===== src/rtl/riscv_crypto_fu_aes32_dec.sv =====
// ---------------------------------------------------------------------------
// riscv_crypto_fu_aes32_dec
//
// Purpose:
//   Multi-cycle AES decryption helper unit for 32-bit RISC-V crypto ops.
//   A single 8-bit AES inverse S-box is time-shared, one byte per cycle.
//     in_op 00 DSI        : rd = rs1 ^ rol32({24'h0, s}, 8*bs)
//     in_op 01 DSMI       : rd = rs1 ^ rol32({s*0B, s*0D, s*09, s*0E}, 8*bs)
//     in_op 10 INVSUBWORD : rd = InvSbox applied to each byte of rs2
//     in_op 11 IMIX       : rd = InvMixColumns(rs2), byte 0 is row 0
//   where s = InvSbox(rs2[8*bs +: 8]).
//
// Ports:
//   g_clk      in   1   clock, rising edge
//   g_resetn   in   1   synchronous active-low reset
//   flush      in   1   abandon any in-flight operation
//   in_valid   in   1   request valid
//   in_ready   out  1   unit idle and able to accept
//   in_op      in   2   operation select
//   in_bs      in   2   byte select (DSI/DSMI)
//   in_rs1     in  32   accumulator word
//   in_rs2     in  32   source word
//   out_valid  out  1   result valid
//   out_ready  in   1   consumer accepts result
//   out_rd     out 32   result word
//
// Parameter:
//   ZERO_WHEN_IDLE  1: out_rd reads zero while out_valid is low
//                   0: out_rd holds the last computed result
// ---------------------------------------------------------------------------

// ---------------------------------------------------------------------------
// riscv_crypto_aes_inv_sbox
//   Combinational AES inverse S-box: inverse affine map followed by the
//   multiplicative inverse in GF(2^8) mod x^8+x^4+x^3+x+1.
//   data   in  8  input byte
//   result out 8  InvSbox(data)
// ---------------------------------------------------------------------------
module riscv_crypto_aes_inv_sbox (
  input  logic [7:0] data,
  output logic [7:0] result
);

  // GF(2^8) multiply, shift-and-add with reduction by 0x11B
  function automatic logic [7:0] gf_mul(input logic [7:0] a, input logic [7:0] b);
    logic [7:0] p;
    logic [7:0] x;
    p = 8'h00;
    x = a;
    for (int i = 0; i < 8; i++) begin
      p = p ^ (b[i] ? x : 8'h00);
      x = {x[6:0], 1'b0} ^ (x[7] ? 8'h1b : 8'h00);
    end
    return p;
  endfunction

  // Multiplicative inverse as a^254 (maps 0 to 0, as AES requires)
  function automatic logic [7:0] gf_inv(input logic [7:0] a);
    logic [7:0] r;
    logic [7:0] sq;
    r  = 8'h01;
    sq = a;
    // accumulate a^(2+4+...+128) = a^254
    for (int i = 1; i < 8; i++) begin
      sq = gf_mul(sq, sq);
      r  = gf_mul(r, sq);
    end
    return r;
  endfunction

  // Inverse of the S-box affine transform: rol1 ^ rol3 ^ rol6 ^ 0x05
  function automatic logic [7:0] inv_affine(input logic [7:0] a);
    return {a[6:0], a[7]} ^ {a[4:0], a[7:5]} ^ {a[1:0], a[7:2]} ^ 8'h05;
  endfunction

  // Inverse S-box lookup
  always_comb begin
    result = gf_inv(inv_affine(data));
  end

endmodule

module riscv_crypto_fu_aes32_dec #(
  parameter bit ZERO_WHEN_IDLE = 1'b1
) (
  input  logic        g_clk,
  input  logic        g_resetn,
  input  logic        flush,
  input  logic        in_valid,
  output logic        in_ready,
  input  logic [1:0]  in_op,
  input  logic [1:0]  in_bs,
  input  logic [31:0] in_rs1,
  input  logic [31:0] in_rs2,
  output logic        out_valid,
  input  logic        out_ready,
  output logic [31:0] out_rd
);

  localparam logic [1:0] OP_DSI  = 2'b00;
  localparam logic [1:0] OP_DSMI = 2'b01;
  localparam logic [1:0] OP_ISW  = 2'b10;
  localparam logic [1:0] OP_IMIX = 2'b11;

  typedef enum logic [1:0] {
    IDLE = 2'd0,
    SUB  = 2'd1,
    MIX  = 2'd2,
    DONE = 2'd3
  } state_t;

  state_t      state_r;
  state_t      next_state_s;

  logic [1:0]  op_r;
  logic [1:0]  bs_r;
  logic [1:0]  cnt_r;
  logic [31:0] rs1_r;
  logic [31:0] rs2_r;
  logic [23:0] acc_r;       // INVSUBWORD bytes 0..2; byte 3 goes straight to the result
  logic [7:0]  s_r;         // substituted byte held between SUB and MIX for DSMI
  logic [31:0] res_r;
  logic        out_valid_r;

  logic        in_ready_s;
  logic        accept_s;
  logic        sub_last_s;
  logic        load_res_s;
  logic        clear_res_s;
  logic [1:0]  sel_s;
  logic [7:0]  sbox_in_s;
  logic [7:0]  sbox_out_s;
  logic [31:0] res_next_s;

  // xtime: multiply by 02 in GF(2^8)
  function automatic logic [7:0] xt(input logic [7:0] a);
    return {a[6:0], 1'b0} ^ (a[7] ? 8'h1b : 8'h00);
  endfunction

  // Packed inverse-MixColumns coefficients of one byte: {a*0B, a*0D, a*09, a*0E}
  function automatic logic [31:0] mul_set(input logic [7:0] a);
    logic [7:0] x2;
    logic [7:0] x4;
    logic [7:0] x8;
    x2 = xt(a);
    x4 = xt(x2);
    x8 = xt(x4);
    return {x8 ^ x2 ^ a, x8 ^ x4 ^ a, x8 ^ a, x8 ^ x4 ^ x2};
  endfunction

  // Rotate a word left by whole bytes
  function automatic logic [31:0] rol_bytes(input logic [31:0] w, input logic [1:0] bs);
    logic [31:0] r;
    case (bs)
      2'd0:    r = w;
      2'd1:    r = {w[23:0], w[31:24]};
      2'd2:    r = {w[15:0], w[31:16]};
      2'd3:    r = {w[7:0],  w[31:8]};
      default: r = w;
    endcase
    return r;
  endfunction

  // InvMixColumns on one column, byte 0 (bits 7:0) is row 0
  function automatic logic [31:0] inv_mix(input logic [31:0] a);
    logic [31:0] m0;
    logic [31:0] m1;
    logic [31:0] m2;
    logic [31:0] m3;
    logic [7:0]  r0;
    logic [7:0]  r1;
    logic [7:0]  r2;
    logic [7:0]  r3;
    // field layout of mul_set: [31:24]=*0B [23:16]=*0D [15:8]=*09 [7:0]=*0E
    m0 = mul_set(a[7:0]);
    m1 = mul_set(a[15:8]);
    m2 = mul_set(a[23:16]);
    m3 = mul_set(a[31:24]);
    r0 = m0[7:0] ^ m1[31:24] ^ m2[23:16] ^ m3[15:8];
    r1 = m1[7:0] ^ m2[31:24] ^ m3[23:16] ^ m0[15:8];
    r2 = m2[7:0] ^ m3[31:24] ^ m0[23:16] ^ m1[15:8];
    r3 = m3[7:0] ^ m0[31:24] ^ m1[23:16] ^ m2[15:8];
    return {r3, r2, r1, r0};
  endfunction

  // The single shared inverse S-box
  riscv_crypto_aes_inv_sbox u_inv_sbox (
    .data   (sbox_in_s),
    .result (sbox_out_s)
  );

  // FSM state register
  always_ff @(posedge g_clk) begin
    if (!g_resetn) begin
      state_r <= IDLE;
    end else begin
      state_r <= next_state_s;
    end
  end

  // FSM next-state logic; flush returns to IDLE from every state
  always_comb begin
    next_state_s = state_r;
    case (state_r)
      IDLE: begin
        if (in_valid && !flush) begin
          next_state_s = (in_op == OP_IMIX) ? MIX : SUB;
        end else begin
          next_state_s = IDLE;
        end
      end
      SUB: begin
        if (flush) begin
          next_state_s = IDLE;
        end else if (!sub_last_s) begin
          next_state_s = SUB;
        end else if (op_r == OP_DSMI) begin
          next_state_s = MIX;
        end else begin
          next_state_s = DONE;
        end
      end
      MIX: begin
        if (flush) begin
          next_state_s = IDLE;
        end else begin
          next_state_s = DONE;
        end
      end
      DONE: begin
        if (flush || out_ready) begin
          next_state_s = IDLE;
        end else begin
          next_state_s = DONE;
        end
      end
      default: next_state_s = IDLE;
    endcase
  end

  // FSM output decode: handshake and datapath control strobes
  always_comb begin
    in_ready_s  = (state_r == IDLE);
    accept_s    = in_ready_s && in_valid && !flush;
    // DSI/DSMI substitute one byte; INVSUBWORD walks all four
    sub_last_s  = (op_r != OP_ISW) || (cnt_r == 2'd3);
    sel_s       = (op_r == OP_ISW) ? cnt_r : bs_r;
    load_res_s  = (next_state_s == DONE) && (state_r != DONE);
    clear_res_s = ZERO_WHEN_IDLE && (state_r == DONE) && (next_state_s == IDLE);
  end

  // Select the rs2 byte presented to the shared S-box
  always_comb begin
    case (sel_s)
      2'd0:    sbox_in_s = rs2_r[7:0];
      2'd1:    sbox_in_s = rs2_r[15:8];
      2'd2:    sbox_in_s = rs2_r[23:16];
      2'd3:    sbox_in_s = rs2_r[31:24];
      default: sbox_in_s = rs2_r[7:0];
    endcase
  end

  // Final result word, formed on the edge that enters DONE
  always_comb begin
    res_next_s = res_r;
    case (state_r)
      SUB: begin
        if (op_r == OP_ISW) begin
          res_next_s = {sbox_out_s, acc_r};
        end else begin
          res_next_s = rs1_r ^ rol_bytes({24'h000000, sbox_out_s}, bs_r);
        end
      end
      MIX: begin
        if (op_r == OP_IMIX) begin
          res_next_s = inv_mix(rs2_r);
        end else begin
          res_next_s = rs1_r ^ rol_bytes(mul_set(s_r), bs_r);
        end
      end
      default: res_next_s = res_r;
    endcase
  end

  // Request operands, captured only on accept so later input changes are ignored
  always_ff @(posedge g_clk) begin
    if (!g_resetn) begin
      op_r  <= OP_DSI;
      bs_r  <= 2'd0;
      rs1_r <= 32'h00000000;
      rs2_r <= 32'h00000000;
    end else if (accept_s) begin
      op_r  <= in_op;
      bs_r  <= in_bs;
      rs1_r <= in_rs1;
      rs2_r <= in_rs2;
    end
  end

  // Byte counter for INVSUBWORD; naturally wraps 3 -> 0
  always_ff @(posedge g_clk) begin
    if (!g_resetn) begin
      cnt_r <= 2'd0;
    end else if (accept_s || flush) begin
      cnt_r <= 2'd0;
    end else if ((state_r == SUB) && (op_r == OP_ISW)) begin
      cnt_r <= cnt_r + 2'd1;
    end
  end

  // Partial-result capture during SUB
  always_ff @(posedge g_clk) begin
    if (!g_resetn) begin
      acc_r <= 24'h000000;
      s_r   <= 8'h00;
    end else if (state_r == SUB) begin
      if (op_r == OP_ISW) begin
        case (cnt_r)
          2'd0:    acc_r[7:0]   <= sbox_out_s;
          2'd1:    acc_r[15:8]  <= sbox_out_s;
          2'd2:    acc_r[23:16] <= sbox_out_s;
          default: acc_r        <= acc_r;
        endcase
      end else begin
        s_r <= sbox_out_s;
      end
    end
  end

  // Registered result word and valid flag
  always_ff @(posedge g_clk) begin
    if (!g_resetn) begin
      res_r       <= 32'h00000000;
      out_valid_r <= 1'b0;
    end else begin
      out_valid_r <= (next_state_s == DONE);
      if (load_res_s) begin
        res_r <= res_next_s;
      end else if (clear_res_s) begin
        res_r <= 32'h00000000;
      end
    end
  end

  assign in_ready  = in_ready_s;
  assign out_valid = out_valid_r;
  assign out_rd    = res_r;

endmodule


===== config.mk =====
export PLATFORM = asap7
export DESIGN_NAME = riscv_crypto_fu_aes32_dec
export DESIGN_NICKNAME = d
export VERILOG_FILES = /design/src/rtl/riscv_crypto_fu_aes32_dec.sv
export SDC_FILE = /design/constraint.sdc
export NUM_CORES = 1
export LEC_CHECK = 0
export ABC_CLOCK_PERIOD_IN_PS = 3230
export BUFFER_PORTS_ARGS = -buffer_cell BUFx3_ASAP7_75t_R
export CAP_MARGIN = 10
export CORE_ASPECT_RATIO = 2
export CORE_MARGIN = 2.5
export CORE_UTILIZATION = 45
export CORNER = TC
export DETAILED_ROUTE_END_ITERATION = 10
export PLACE_DENSITY = 0.73
export SKIP_LAST_GASP = 1
export SLEW_MARGIN = 20
export SYNTH_ARGS = -nofsm -noshare
export SYNTH_HDL_FRONTEND = slang
export SYNTH_SLANG_ARGS = --single-unit

===== constraint.sdc =====
# times in ps, capacitances in fF
create_clock -name g_clk -period 3230 [get_ports g_clk]
set_clock_uncertainty 20 [all_clocks]
set_input_delay 484.5 -clock g_clk [delete_from_list [all_inputs] [get_ports g_clk]]
set_output_delay 484.5 -clock g_clk [all_outputs]
set_load 10 [all_outputs]

Word-level counts from Yosys, hierarchy flattened
Index checks and enable logic that the tools add are counted.

Add/sub/neg operators: 1. Equal/unequal tests: 20. Mux-type cells: 239. Bitwise operators: 253. Reductions and logical operators: 22.

Operators by type and width (number): bitwise XOR 8 bit (230); two-way mux 8 bit (105); two-way mux 5 bit (107); two-way mux 32 bit (8); one-hot mux 32 bit (4 select lines) (2); bitwise XOR 8 x 5 -> 8 bit (18); one-hot mux 32 bit (2 select lines) (1); bitwise XOR 32 bit (2); one-hot mux 8 bit (4 select lines) (1); equality test 2 bit (second input constant) (12); two-way mux 2 bit (8); equality test 2 x 1 -> 1 bit (second input constant) (5); logical NOT 2 bit (5); AND reduction 3 bit (3); one-hot mux 2 bit (4 select lines) (1); two-way mux 7 bit (1); logical AND 1 bit (6); two-way mux 6 bit (1); two-way mux 4 bit (1); inequality test 2 bit (second input constant) (2); AND reduction 2 bit (2); logical OR 1 bit (3); two-way mux 3 bit (1); inequality test 3 x 1 -> 1 bit (second input constant) (1); other kinds (7) (9).

Register bits after elaboration: 137. Output and inout bits: 34. Word-level logic and storage cells: 547.

Longest topological paths before layout
Word-level depth: 133. Gate-level depth with buffers: 63. Depth with buffers taken out: 54.

Hierarchy
A second synthesis with hierarchy kept.

Cells, all modules: 3111. Area, all modules: 390.584 um^2.

Modules (own cells, without submodules): riscv_crypto_aes_inv_sbox (instances 1, cells an instance 1790, area each 216.557 um^2, seq. area each 0.000 um^2); riscv_crypto_fu_aes32_dec (instances 1, cells an instance 1321, area each 174.027 um^2, seq. area each 39.949 um^2).

Least setup slack after synthesis
Ideal clock, no wire load.

Kind: reg2reg. Start: reg op_r[1]. End: reg res_r[13], in the netlist out_rd[13]. Setup time: 17.9 ps. Arrival time: 2011.5 ps. Data required time: 3192.1 ps. Setup slack: 1180.5 ps. Stages on the path, launching flop included: 59. Period minus slack after synthesis: 2049.5 ps. Cell sequence: DFFHQNx1 INVx2 AND3x1 BUFx2 OR3x1 AO21x1 OA211x2 OR3x2 OA211x2 OR4x1 AO32x1 AND2x2 XOR2x2 OA211x2 OA211x2 AOI211x1 NOR2x2 XOR2x2 (+23 left out) OR4x1 AND3x1 OA21x2 XOR2x2 XNOR2x2 XNOR2x2 XNOR2x2 XOR2x2 XNOR2x2 AND2x2 XNOR2x2 XNOR2x2 XNOR2x1 BUFx3 AND3x1 OA21x2 OA21x2 OA21x2.

Word-level cells in the longest chain between the ends: 97.

Ends and longest elaborated chain: from (decl) (line 115) `logic [1:0] op_r;`; from (signal assigned) (line 293) `op_r <= in_op;`; equality test 2 bit (line 247, 268); two-way mux 2 bit (line 247) `sel_s = (op_r == OP_ISW) ? cnt_r : bs_r;`; equality test 2 bit, or another cell as far along (line 254) `case (sel_s)`; one-hot mux 8 bit (4 select lines) (line 254); bitwise XOR 8 bit (2 in series) (line 73) `return {a[6:0], a[7]} ^ {a[4:0], a[7:5]} ^ {a[1:0], a[7:2]} ^ 8'h05;`; two-way mux 5 bit, or another cell as far along (line 52) `x = {x[6:0], 1'b0} ^ (x[7] ? 8'h1b : 8'h00);`; bitwise XOR 8 bit or two-way mux 5 bit (tied branches) (2 in series) (line 52); bitwise XOR 8 bit (2 in series) (line 52); (+78 left out); bitwise XOR 8 bit (line 51) `p = p ^ (b[i] ? x : 8'h00);`; one-hot mux 32 bit (4 select lines) (line 154) `case (bs)`; two-way mux 32 bit (line 268) `if (op_r == OP_ISW) begin`; two-way mux 32 bit (line 266) `case (state_r)`; bitwise XOR 32 bit (line 271) `res_next_s = rs1_r ^ rol_bytes({24'h000000, sbox_out_s}, bs_r);`; two-way mux 32 bit (line 268); one-hot mux 32 bit (2 select lines) (line 266); two-way mux 32 bit (line 337) `if (load_res_s) begin`; to (signal assigned) (line 338) `res_r <= res_next_s;`; to (decl) (line 122) `logic [31:0] res_r;`.

Several ways; a longest one is shown, not always the timed one. The select of a mux whose other input is x is not followed. A chain may end at the register's enable or synchronous reset.

Final worst setup path
Start: reg bs_r[1]. End: reg res_r[9], in the netlist out_rd[9].

Word-level cells in the longest chain between the ends: 96.

Ends and longest elaborated chain: from (decl) (line 116) `logic [1:0] bs_r;`; from (signal assigned) (line 294) `bs_r <= in_bs;`; two-way mux 2 bit (line 247); equality test 2 bit, or another cell as far along (line 254); one-hot mux 8 bit (4 select lines) (line 254); bitwise XOR 8 bit (2 in series) (line 73); two-way mux 5 bit, or another cell as far along (line 52); bitwise XOR 8 bit or two-way mux 5 bit (tied branches) (3 in series) (line 52); bitwise XOR 8 bit (line 52); two-way mux 5 bit, or another cell as far along (line 52); (+77 left out); bitwise XOR 8 bit (line 51); one-hot mux 32 bit (4 select lines) (line 154); two-way mux 32 bit (line 268); two-way mux 32 bit (line 266); bitwise XOR 32 bit (line 271); two-way mux 32 bit (line 268); one-hot mux 32 bit (2 select lines) * (line 266); two-way mux 32 bit * (line 337).

Every way passes the cells marked *; elsewhere a longest branch is shown, timed or not. The select of a mux whose other input is x is not followed.

==> results.md <==
* Outcome: finished, final reports clean
* IO Pins at 107
* Most area-consuming cells after synthesis: XNOR2x2 28%, DFFHQNx1 9.7%, AND2x2 6.6%, OA211x2 6.5%, AO21x1 5.6%
* Asr flop ratio synth at 0%
* Antenna diodes at 0
* Min-Delay Path Class: flop to flop
* Slew Limit Fails at 0
* Most frequent cells in the layout: 718 x XNOR2x2, 312 x AND2x2, 266 x AO21x1
* CTS tree: built
* Startpoint Class: flop
* Max Fclk at 0.400 GHz
* Final hold violations at 0
* Relative slew slack at between 20% and 30%
* Total negative slack at 0 ps
* Dpl hpwl at 9330 um
* Grt ovf at 0
* Area taken by multi-input logic gates at ~350 um^2
* CP Capture Type: flop
* Core box area at around 900 um^2
* RSZ-0062 raised after global routing: false
* Initial Utilization at ~46%
* Max clock buf depth at 3
* Yosys warning count at 1
* Primary FF master, synth: DFFHQNx1
* Sequential Area at between 30 and 40 um^2
* Fin crit share at 77.4%
* Sequential area share after synthesis at 9.67%
* DIE AREA at around 0.0013 mm^2
* Most common cell after layout, fill and taps aside: XNOR2x2
* Gp weighted congestion at 0.651
* Max-Cap Viols at 0
* WS Path Type: flop to flop
* Final min period at ~2500 ps
* Tot GR Track Use at 10.3%
* Vias in the first global route at between 20000 and 30000
* CP arrival at around 2600 ps
* Clk Latency, worst-skew pair at about 90 ps
* Die height at around 48 um
* First-pass GRT wire length at 16200 um
* Final Setup Violations at 0
* Post-CTS Hold Buffers at 0
* Layout area overhead at 2.91%
* Max H-tree Level at 4
* Die Span X at ~26 um
* Post-CTS Setup Inserts at 0
* Root Driver: BUFx8
* DR pass1 iterations at 4
* CTS Sinks at 137
* Worst Tran Pin Value at between 200 and 250 ps
* Crit-path max cell delay at approximately 95 ps
* DR iter-0 viols at approximately 520
* Largest net degree at the start of global routing at slightly below 80
* Number of CTS-inserted buffers at 25
* Crit-path most repeated cell: XNOR2x2
* Share of layout cells above drive strength 1 at between 50% and 60%
* Post-Synthesis Cells at between 3000 and 4000
* Worst endpoint required time at between 3000 and 4000 ps
* Total Routed Length at around 11000 um
* CP Max Fanout at 28
* Via/cell ratio at between 8 and 9
* Yosys cell types at between 40 and 50
* Post-Syn Area per Cell at between 0.1 and 0.15 um^2
* Slowest-stage cell, CP: INVx1
* Remaining antenna violation count at 0
* Row Count at approximately 160
* Clock slew at reported path FFs at around 16 ps
* Post-CTS sizing at 0
* DRC at 0
* Mapped Area at 413 um^2
* Filler cells at roughly 4600
* DR vias at between 30000 and 40000
* Top cell type's share of synthesized area at 27.9%
* Seq cells post-synth at ~140
* Mapped Nets at 3397
* Fin nets at approximately 3400
* PortBufs at 106
* WL/cell at roughly 3.1 um
* Reg2reg setup slack at 729 ps
* Biggest area consumer among synthesized cells: XNOR2x2
-- final cells by class --
cell class                 count  share of cell area (%)
clock buffer                  33                    1.62
timing repair buffer         117                    2.41
sequential                   137                    9.40
multi-input combinational   2906                    83.4
inverter                      97                    1.01
tap                          314                    2.15
-- layer usage --
metal	routed length [um]	part of all wire, %	up-vias	global-route usage (%)
M1	-	-	11500	-
M5	865	7.6	8	5.29
M2	3130	28	17100	15.7
M3	6730	59	1470	26.4
M6	0	0	8	0.00482
M4	589	5.2	311	1.39
M7	43	0.38	-	0.345
-- cell families (layout without fill, tap and decap cells) --
| logic type | after synthesis | count (layout) | share of synthesized area [%] |
|---|---|---|---|
| and+or+nand+nor | 1055 | 1055 | 23.6 |
| AOI/OAI and AO/OA | 977 | 977 | 28.1 |
| adders and majority gates | 2 | 2 | 0.0635 |
| DFF | 137 | 137 | 9.67 |
| xor gates and xnor gates | 872 | 872 | 34.0 |
| buffers and inverters | 281 | 247 | 4.49 |
-- Yosys cell counts (all sizes together) (4+ instances only) --
library cell,count
XNOR2,764
AND2,313
AO21,270
OA211,230
NAND2,221
BUF,184
OA21,182
AND3,145
DFFHQN,137
OR3,128
XOR2,108
NOR2,106
INV,97
AO211,81
AOI21,51
OAI21,39
OR4,33
NAND3,32
AND4,28
AOI22,25
AO22,24
OAI22,24
OR2,22
AO32,21
NOR3,21
AOI211,16
AO221,8
OA222,4
-- stage by stage --
stage / instances / utilization [%] / hold WS [ps] / setup WS, ps / area (um^2)
5_1_grt: 3604 / 46.9 / 34.2 / 679 / 425
2_1_floorplan: 3324 / - / 30.2 / 1181 / 413
4_1_cts: 3604 / 46.9 / 32.9 / 756 / 425
3_3_place_gp: 3571 / 46.1 / 32.2 / 781 / 418
6_report: 3604 / 46.9 / 32.6 / 729 / 425
3_5_place_dp: 3571 / 46.1 / 32.8 / 758 / 418
-- state kept, by name, indices dropped and copies added, names as in the netlist --
name / cells
rs2_r: 32
op_r: 2
s_r: 8
out_valid: 1
bs_r: 2
cnt_r: 2
state_r: 2
rs1_r: 32
out_rd: 32
acc_r: 24
-- path summary, 6_finish.rpt --
| path | endpoint | depth (start not counted) | start |
|---|---|---|---|
| max | out_rd[9]$_SDFFE_PN0P_ | 54 | bs_r[1]$_SDFFE_PN0P_ |
| min | out_rd[7]$_SDFFE_PN0P_ | 1 | out_rd[7]$_SDFFE_PN0P_ |
| max reg2reg | out_rd[9]$_SDFFE_PN0P_ | 54 | bs_r[1]$_SDFFE_PN0P_ |
| min reg2reg | out_rd[7]$_SDFFE_PN0P_ | 1 | out_rd[7]$_SDFFE_PN0P_ |
-- critical path, delay by kind of cell (launching register included) --
family / cells / cell delay (ps)
buffers and inverters: 2 / 139
XOR/XNOR: 23 / 1002
flip-flops: 1 / 59
AND/OR/NAND/NOR: 17 / 746
AO/OA/AOI/OAI: 12 / 484
Power is left out: the tool's default activity adds up to more than one toggle a clock period on the data nets, which glitch-free logic cannot reach.
